<file path="config.mk">
export PLATFORM = ihp-sg13g2
export DESIGN_NAME = param_cache_ctrl_flat
export DESIGN_NICKNAME = d
export VERILOG_FILES = /design/src/rtl/param_cache_ctrl_if.sv /design/src/rtl/param_cache_ctrl.sv /design/src/flat_wrapper.sv
export SDC_FILE = /design/constraint.sdc
export NUM_CORES = 2
export LEC_CHECK = 0
export ABC_CLOCK_PERIOD_IN_PS = 3200
export BUFFER_PORTS_ARGS = -buffer_cell sg13g2_buf_2
export CAP_MARGIN = 20
export CELL_PAD_IN_SITES_DETAIL_PLACEMENT = 0
export CELL_PAD_IN_SITES_GLOBAL_PLACEMENT = 1
export CORE_ASPECT_RATIO = 1.2
export CORE_MARGIN = 20
export CORE_UTILIZATION = 44
export DETAILED_ROUTE_END_ITERATION = 10
export PLACE_DENSITY = 0.7
export SLEW_MARGIN = 20
export SYNTH_ARGS = -nofsm -noshare
export SYNTH_HDL_FRONTEND = slang
export SYNTH_SLANG_ARGS = --single-unit
</file>
<file path="constraint.sdc">
create_clock -name CLK -period 3.2 [get_ports CLK]
set_input_delay 0.16 -clock CLK [delete_from_list [all_inputs] [get_ports CLK]]
set_output_delay 0.16 -clock CLK [all_outputs]
set_load 0.005 [all_outputs]
</file>
<file path="src/rtl/param_cache_ctrl_if.sv">
// ----------------------------------------------------------------------------
// param_cache_ctrl_if
// Bus bundle for the direct-mapped cache controller: the CPU data port and
// the backing-RAM port.
//   slave  : controller view (takes CPU requests and memory beats, drives
//            CPU responses and memory requests)
//   master : environment view (CPU + memory side)
// CPU port : CPU_REQ/CPU_WR/CPU_ADDR/CPU_WDATA in, CPU_RDATA/CPU_READY out
// MEM port : MEM_REQ/MEM_WR/MEM_ADDR/MEM_WDATA out, MEM_RDATA/MEM_ACK in
// ----------------------------------------------------------------------------
interface param_cache_ctrl_if #(
   parameter int DW = 32,
   parameter int AW = 32
);
   logic          CPU_REQ;
   logic          CPU_WR;
   logic [AW-1:0] CPU_ADDR;
   logic [DW-1:0] CPU_WDATA;
   logic [DW-1:0] CPU_RDATA;
   logic          CPU_READY;
   logic          MEM_REQ;
   logic          MEM_WR;
   logic [AW-1:0] MEM_ADDR;
   logic [DW-1:0] MEM_WDATA;
   logic [DW-1:0] MEM_RDATA;
   logic          MEM_ACK;

   modport slave (
      input  CPU_REQ, CPU_WR, CPU_ADDR, CPU_WDATA, MEM_RDATA, MEM_ACK,
      output CPU_RDATA, CPU_READY, MEM_REQ, MEM_WR, MEM_ADDR, MEM_WDATA
   );

   modport master (
      output CPU_REQ, CPU_WR, CPU_ADDR, CPU_WDATA, MEM_RDATA, MEM_ACK,
      input  CPU_RDATA, CPU_READY, MEM_REQ, MEM_WR, MEM_ADDR, MEM_WDATA
   );
endinterface

</file>
<file path="src/rtl/param_cache_ctrl.sv">
// ----------------------------------------------------------------------------
// param_cache_ctrl
// Direct-mapped, write-through, no-write-allocate cache controller between a
// CPU data port and a backing RAM with variable-latency valid/ack beats.
// Read misses refill the whole line (WORDS beats); writes always go to memory
// and update the cached copy only on a hit.
//
// Ports:
//   CLK      clock, rising edge
//   RST      synchronous active-high reset
//   bus      param_cache_ctrl_if.slave (CPU port + memory port)
//   HIT_CNT  lookup hit counter   (only with CACHE_STATS_EN)
//   MISS_CNT lookup miss counter  (only with CACHE_STATS_EN)
//
// Optional feature macro: CACHE_STATS_EN
// ----------------------------------------------------------------------------
module param_cache_ctrl #(
   parameter int DW    = 32,
   parameter int AW    = 32,
   parameter int LINES = 16,
   parameter int WORDS = 4
) (
   input  logic                 CLK,
   input  logic                 RST,
   param_cache_ctrl_if.slave    bus
`ifdef CACHE_STATS_EN
   ,
   output logic [31:0]          HIT_CNT,
   output logic [31:0]          MISS_CNT
`endif
);

   localparam int OB = $clog2(WORDS);
   localparam int IB = $clog2(LINES);
   localparam int TB = AW - OB - IB;

   typedef enum logic [2:0] {
      S_IDLE, S_LOOKUP, S_REFILL, S_RESPOND, S_WRITE
   } state_t;

   state_t        state_q, state_d;
   logic [AW-1:0] addr_q, addr_d;
   logic [DW-1:0] wdata_q, wdata_d;
   logic          wr_q, wr_d;
   logic [OB-1:0] beat_q, beat_d;

   logic [DW-1:0] rdata_q, rdata_d;
   logic          ready_q, ready_d;
   logic          mreq_q, mreq_d;
   logic          mwr_q, mwr_d;
   logic [AW-1:0] maddr_q, maddr_d;
   logic [DW-1:0] mwdata_q, mwdata_d;

   logic [LINES-1:0] valid_q;
   logic [TB-1:0]    tag_q  [LINES];
   logic [DW-1:0]    data_q [LINES*WORDS];

   // Fields of the latched request
   logic [OB-1:0]    off;
   logic [IB-1:0]    idx;
   logic [TB-1:0]    tag;
   logic [IB+OB-1:0] word_sel;
   logic             hit;
   logic             ack;
   logic [OB-1:0]    beat_nx;

   assign off      = addr_q[OB-1:0];
   assign idx      = addr_q[OB +: IB];
   assign tag      = addr_q[AW-1 : OB+IB];
   assign word_sel = addr_q[IB+OB-1:0];
   assign hit      = valid_q[idx] && (tag_q[idx] == tag);
   // Stray acks while no request is outstanding are dropped here
   assign ack      = bus.MEM_ACK && mreq_q;
   assign beat_nx  = beat_q + OB'(1);

   // Data-array write port and line-fill strobe
   logic             dw_en;
   logic [IB+OB-1:0] dw_sel;
   logic [DW-1:0]    dw_data;
   logic             line_fill;

   always_comb begin
      state_d   = state_q;
      addr_d    = addr_q;
      wdata_d   = wdata_q;
      wr_d      = wr_q;
      beat_d    = beat_q;
      rdata_d   = rdata_q;
      ready_d   = 1'b0;
      mreq_d    = mreq_q;
      mwr_d     = mwr_q;
      maddr_d   = maddr_q;
      mwdata_d  = mwdata_q;
      dw_en     = 1'b0;
      dw_sel    = {idx, beat_q};
      dw_data   = bus.MEM_RDATA;
      line_fill = 1'b0;

      case (state_q)
         S_IDLE: begin
            if (bus.CPU_REQ) begin
               addr_d  = bus.CPU_ADDR;
               wdata_d = bus.CPU_WDATA;
               wr_d    = bus.CPU_WR;
               state_d = S_LOOKUP;
            end
         end

         S_LOOKUP: begin
            if (wr_q) begin
               mreq_d   = 1'b1;
               mwr_d    = 1'b1;
               maddr_d  = addr_q;
               mwdata_d = wdata_q;
               state_d  = S_WRITE;
            end else if (hit) begin
               rdata_d = data_q[word_sel];
               ready_d = 1'b1;
               state_d = S_IDLE;
            end else begin
               beat_d  = '0;
               mreq_d  = 1'b1;
               mwr_d   = 1'b0;
               maddr_d = {tag, idx, {OB{1'b0}}};
               state_d = S_REFILL;
            end
         end

         S_REFILL: begin
            if (ack) begin
               dw_en  = 1'b1;
               beat_d = beat_nx;
               if (beat_q == OB'(WORDS-1)) begin
                  line_fill = 1'b1;
                  mreq_d    = 1'b0;
                  state_d   = S_RESPOND;
               end else begin
                  maddr_d = {tag, idx, beat_nx};
               end
            end
         end

         S_RESPOND: begin
            // Line was written at the last-beat edge, so it is readable now
            rdata_d = data_q[word_sel];
            ready_d = 1'b1;
            state_d = S_IDLE;
         end

         S_WRITE: begin
            if (ack) begin
               mreq_d  = 1'b0;
               mwr_d   = 1'b0;
               ready_d = 1'b1;
               state_d = S_IDLE;
               // Tags cannot change while the write is pending, so the
               // hit computed here equals the one seen in LOOKUP
               if (hit) begin
                  dw_en   = 1'b1;
                  dw_sel  = word_sel;
                  dw_data = wdata_q;
               end
            end
         end

         default: state_d = S_IDLE;
      endcase
   end

   always_ff @(posedge CLK) begin
      if (RST) begin
         state_q  <= S_IDLE;
         addr_q   <= '0;
         wdata_q  <= '0;
         wr_q     <= 1'b0;
         beat_q   <= '0;
         rdata_q  <= '0;
         ready_q  <= 1'b0;
         mreq_q   <= 1'b0;
         mwr_q    <= 1'b0;
         maddr_q  <= '0;
         mwdata_q <= '0;
         valid_q  <= '0;
      end else begin
         state_q  <= state_d;
         addr_q   <= addr_d;
         wdata_q  <= wdata_d;
         wr_q     <= wr_d;
         beat_q   <= beat_d;
         rdata_q  <= rdata_d;
         ready_q  <= ready_d;
         mreq_q   <= mreq_d;
         mwr_q    <= mwr_d;
         maddr_q  <= maddr_d;
         mwdata_q <= mwdata_d;
         if (line_fill) valid_q[idx] <= 1'b1;
      end
   end

   // Tags and data are not reset; the valid bits alone qualify them
   always_ff @(posedge CLK) begin
      if (!RST) begin
         if (line_fill) tag_q[idx] <= tag;
         if (dw_en) data_q[dw_sel] <= dw_data;
      end
   end

`ifdef CACHE_STATS_EN
   logic [31:0] hit_cnt_q, miss_cnt_q;

   // One of the two counters steps on every lookup, reads and writes alike
   always_ff @(posedge CLK) begin
      if (RST) begin
         hit_cnt_q  <= '0;
         miss_cnt_q <= '0;
      end else if (state_q == S_LOOKUP) begin
         if (hit) hit_cnt_q  <= hit_cnt_q + 32'd1;
         else     miss_cnt_q <= miss_cnt_q + 32'd1;
      end
   end

   assign HIT_CNT  = hit_cnt_q;
   assign MISS_CNT = miss_cnt_q;
`endif

   assign bus.CPU_RDATA = rdata_q;
   assign bus.CPU_READY = ready_q;
   assign bus.MEM_REQ   = mreq_q;
   assign bus.MEM_WR    = mwr_q;
   assign bus.MEM_ADDR  = maddr_q;
   assign bus.MEM_WDATA = mwdata_q;

endmodule

</file>
<file path="src/flat_wrapper.sv">
// flat-port wrapper written by rule: the top's interface ports become plain ports
module param_cache_ctrl_flat 
#(
   parameter int DW    = 32,
   parameter int AW    = 32,
   parameter int LINES = 16,
   parameter int WORDS = 4
)
  (CLK, RST, bus_CPU_REQ, bus_CPU_WR, bus_CPU_ADDR, bus_CPU_WDATA, bus_MEM_RDATA, bus_MEM_ACK, bus_CPU_RDATA, bus_CPU_READY, bus_MEM_REQ, bus_MEM_WR, bus_MEM_ADDR, bus_MEM_WDATA);
  param_cache_ctrl_if #(.DW(DW), .AW(AW)) bus_i ();
  input  logic CLK;
  input  logic RST;
  input wire logic [$bits(bus_i.CPU_REQ)-1:0] bus_CPU_REQ;
  input wire logic [$bits(bus_i.CPU_WR)-1:0] bus_CPU_WR;
  input wire logic [$bits(bus_i.CPU_ADDR)-1:0] bus_CPU_ADDR;
  input wire logic [$bits(bus_i.CPU_WDATA)-1:0] bus_CPU_WDATA;
  input wire logic [$bits(bus_i.MEM_RDATA)-1:0] bus_MEM_RDATA;
  input wire logic [$bits(bus_i.MEM_ACK)-1:0] bus_MEM_ACK;
  output wire logic [$bits(bus_i.CPU_RDATA)-1:0] bus_CPU_RDATA;
  output wire logic [$bits(bus_i.CPU_READY)-1:0] bus_CPU_READY;
  output wire logic [$bits(bus_i.MEM_REQ)-1:0] bus_MEM_REQ;
  output wire logic [$bits(bus_i.MEM_WR)-1:0] bus_MEM_WR;
  output wire logic [$bits(bus_i.MEM_ADDR)-1:0] bus_MEM_ADDR;
  output wire logic [$bits(bus_i.MEM_WDATA)-1:0] bus_MEM_WDATA;
  assign bus_i.CPU_REQ = bus_CPU_REQ;
  assign bus_i.CPU_WR = bus_CPU_WR;
  assign bus_i.CPU_ADDR = bus_CPU_ADDR;
  assign bus_i.CPU_WDATA = bus_CPU_WDATA;
  assign bus_i.MEM_RDATA = bus_MEM_RDATA;
  assign bus_i.MEM_ACK = bus_MEM_ACK;
  assign bus_CPU_RDATA = bus_i.CPU_RDATA;
  assign bus_CPU_READY = bus_i.CPU_READY;
  assign bus_MEM_REQ = bus_i.MEM_REQ;
  assign bus_MEM_WR = bus_i.MEM_WR;
  assign bus_MEM_ADDR = bus_i.MEM_ADDR;
  assign bus_MEM_WDATA = bus_i.MEM_WDATA;
  param_cache_ctrl #(.DW(DW), .AW(AW), .LINES(LINES), .WORDS(WORDS)) u_core (.CLK(CLK), .RST(RST), .bus(bus_i));
endmodule
</file>
==> impl_metrics.py <==
metrics = {
    "logic_synthesis": {
        "ys.flop_type": "dfrbpq_1",
        "synth_top_area_share_pct": 55.6,
        "ys_types": 40,
        "ys_ff_latch": 2655,
        "synth_comb_area_leader": "multiplexers",
        "seq_area_frac_synth_pct": 55.6,
        "ys_warn_count": 1,
        "synthMuxAreaShare_pct": 32.6,
        "yosysTopAreaCell": "dfrbpq_1",
        "synth_compound_area_share_pct": 0.896,
        "synthTopCellsByArea": "dfrbpq_1 (56%), mux2_1 (20%), mux4_1 (12%)",
        "syn_inst": 7899,
        "synth_xor_xnor_area_share_pct": 0.198,
        "synthSimpleGateAreaFrac_pct": 2.33,
        "syn_area_per_cell_um2": 29.6,
        "synthesis.area_um2": 234000,
    },
    "detailed_routing": {
        "drt_pass1_iterations": 5,
        "drtAntennaViolNets": 0,
        "num_vias": 73135,
        "drt-initial-drc-count": 3838,
        "wirelength_mm": 502,
        "vias_per_cell": 6.07,
        "drc": 0,
        "wire_per_inst_um": 41.6,
    },
    "layout": {
        "final_net_count": 12104,
        "multiInputGateArea_um2": 84500,
        "regArea_um2": 130000,
        "utilization_pct": 54.5,
        "fillCellCount": 25924,
        "layout-drive-gt1-share_pct": 15.3,
        "area_growth_syn_to_layout_pct": 23.0,
    },
    "die": {
        "die_y_um": 839,
        "io_pins": 200,
        "core_area_um2": 528000,
        "start_util_pct": 44.3,
        "num_rows": 210,
        "tapCellCount": 0,
        "die_w_um": 706,
        "dieArea_um2": 592000,
    },
    "sta": {
        "maxSlewViolCount": 0,
        "rsz0062_at_grt": "true",
        "layout_min_cycle_time_ns": 3.15,
        "finalHoldViolCount": 0,
        "max_freq_mhz": 318,
        "hold_slack_ns": 0.202,
        "tightest_slew_ns": 0.783,
        "finClkSkew_ns": 0.0233,
        "fin_crit_sh_pct": 98.3,
        "drv_fanout": 0,
        "slew-limit-headroom_pct": 68.8,
        "setup_viol": 0,
    },
    "worst_setup_path": {
        "cp_slowest_stage_delay_ns": 0.32,
        "reg2reg_depth": 20,
        "crit_arrival_ns": 3.48,
        "path_common_cell": "buf_8",
        "cp-start-kind": "register",
        "cp_cell_sequence": "buf_8, buf_4, buf_8, mux4_1, mux2_2, a221oi_1, and4_1, nand4_1, nor4_2, buf_8, nand2b_2, buf_16, buf_16, mux2_1, buf_8, buf_2, buf_8, buf_8, buf_8, mux2_1",
        "crit_slowest_cell": "nor4_2",
        "reg2reg_slack_ns": 0.05,
        "r2r-end": "u_core.data_q[51][10]$_DFFE_PP_",
        "critical_path_class": "register to register",
        "cp_max_fo": 8,
        "cp-end-kind": "register",
        "required_ns": 3.53,
    },
    "status": {
        "outcome": "finished, final reports clean",
    },
    "cts": {
        "cts_root_buffer": "buf_16",
        "numClockSinks": 2655,
        "cts_tree": "done",
        "clk_latency_ns": 0.47,
        "cts_buffers": 405,
        "htreeDepth": 6,
        "clk_path_buf_depth": 4,
        "clk_pin_slew_worst_paths_ns": 0.03,
    },
    "global_route": {
        "grt_pass1_wl_mm": 712,
        "overflow": 0,
        "antenna_found_initial": 20,
        "grt_max_degree": 9,
        "grt_pass1_vias": 79467,
        "grtUsageTotal_pct": 10.6,
    },
    "placement": {
        "dp_hpwl_mm": 382,
        "portBuffers": 199,
        "gp_congestion": 0.500,
    },
    "worst_hold_path": {
        "min_path_cells": 4,
        "holdPathEnd": "u_core.data_q[8][8]$_DFFE_PP_",
        "min_from": "bus_MEM_RDATA[8]",
        "hp-class": "input pin to register",
    },
    "pwr": {
        "powerDensity_nw_per_um2": 281,
        "p_leak_uw": 17.5,
        "ir_drop_uv": 19000,
    },
    "flow_run": {
        "max_cap_violations": 0,
    },
}
## cells in the mapped netlist (all sizes together) (14+ instances only)
| master | number |
|---|---|
| dfrbpq | 2655 |
| mux2 | 2641 |
| buf | 942 |
| mux4 | 746 |
| nand2 | 292 |
| nor2b | 141 |
| a21oi | 128 |
| nor2 | 79 |
| o21ai | 62 |
| nand2b | 46 |
| nor3 | 24 |
| inv | 22 |
| a22oi | 19 |
| xor2 | 17 |
| nand3 | 15 |
| xnor2 | 15 |
| and2 | 14 |
## through the flow
step / setup WS, ns / total power, uW / cells / instance area [um^2] / setup TNS, ns
finish: 0.0528 / 80900 / 12056 / 288000 / 0
global route: -0.212 / 82400 / 12054 / 288000 / -222.09
detailed placement: -0.346 / 49600 / 11418 / 259000 / -350.48
global placement: -0.392 / 49500 / 11416 / 259000 / -477.50
floorplan: 0.925 / 48800 / 10553 / 253000 / 0
CTS: -0.111 / 80800 / 12007 / 286000 / -84.84
## per-layer routing
layer	track usage (%)	up-vias	wire, um
Metal4	0.186	0	9690
Metal5	0	-	0
Metal2	27.2	34732	285000
Metal1	-	37499	-
Metal3	15.9	904	207000
## layout make-up
type | count | area share, %
diodes | 2 | 0.00378
clock buffers | 457 | 7.20
clock inverters | 1 | 0.00189
inverters | 22 | 0.0466
multi-input cells | 4279 | 29.3
flip-flops and latches | 2655 | 45.2
tie cells | 2655 | 6.69
repair buffers | 1985 | 11.6
## power by group
| group | switching (uW) | internal (uW) |
|---|---|---|
| registers | 108 | 45200 |
| clock network | 10500 | 20700 |
| logic | 1900 | 2500 |
| total | 12500 | 68400 |
## kinds of logic after synthesis
logic type,Yosys count
multiplexers,3387
other,1
flip-flops,2655
buffers and inverters,964
AND/OR/NAND/NOR,640
AO/OA/AOI/OAI,220
XOR/XNOR,32
## flip-flops by register name, indices dropped and copies added, names as in the netlist, named ones only
| register | count |
|---|---|
| u_core.data_q | 2048 |
| u_core.tag_q | 416 |
| u_core.addr_q | 32 |
| u_core.bus.CPU_RDATA | 32 |
| u_core.bus.MEM_ADDR | 32 |
| u_core.bus.MEM_WDATA | 32 |
| u_core.wdata_q | 32 |
| u_core.valid_q | 16 |
| u_core.state_q | 3 |
| u_core.beat_q | 2 |
| u_core.bus.CPU_READY | 1 |
| u_core.bus.MEM_REQ | 1 |
| u_core.bus.MEM_WR | 1 |
| u_core.wr_q | 1 |
## how the worst max path moves through the flow
stage,endpoint,start,cells after the start
final,u_core.data_q[51][10]$_DFFE_PP_,register,20
after global routing,u_core.data_q[8][0]$_DFFE_PP_,register,20
after global placement,u_core.data_q[0][25]$_DFFE_PP_,register,15
after detailed placement,u_core.data_q[43][3]$_DFFE_PP_,register,18
after CTS,u_core.data_q[0][0]$_DFFE_PP_,register,20
after floorplan,u_core.data_q[0][0]$_DFFE_PP_,register,17
## worst max-delay path: cells and delay by family, from the launching register on
kind	cells	cell delay, ns
multiplexers	4	0.62
flip-flops	1	0.21
AND/OR/NAND/NOR	4	0.76
AO/OA/AOI/OAI	1	0.29
buffers and inverters	11	1.11
## cell usage in the layout, fill, tap and decap left out, drive strengths merged, types with 3 or more instances in the layout
cell type and count:
tiehi 2655, dfrbpq 2655, mux2 2641, buf 2364
mux4 746, nand2 292, nor2b 141, a21oi 128
nor2 79, dlygate4sd3 78, o21ai 62, nand2b 46
nor3 24, inv 23, a22oi 19, xor2 17
nand3 15, xnor2 15, and2 14, nand4 8
nor4 7, a21o 6, a221oi 5, or2 4
or3 3, nand3b 3
## timing repair
action / CTS / global route
endpoints found under the setup margin: 2112 / 2112
setup buffers: 55 / 55
hold buffers: 78 / 0
resized for setup: 329 / 190
pin swaps: 12 / 14
hold endpoints to repair: 87 / 0
Note: power is estimated with default switching activity, not from simulation.
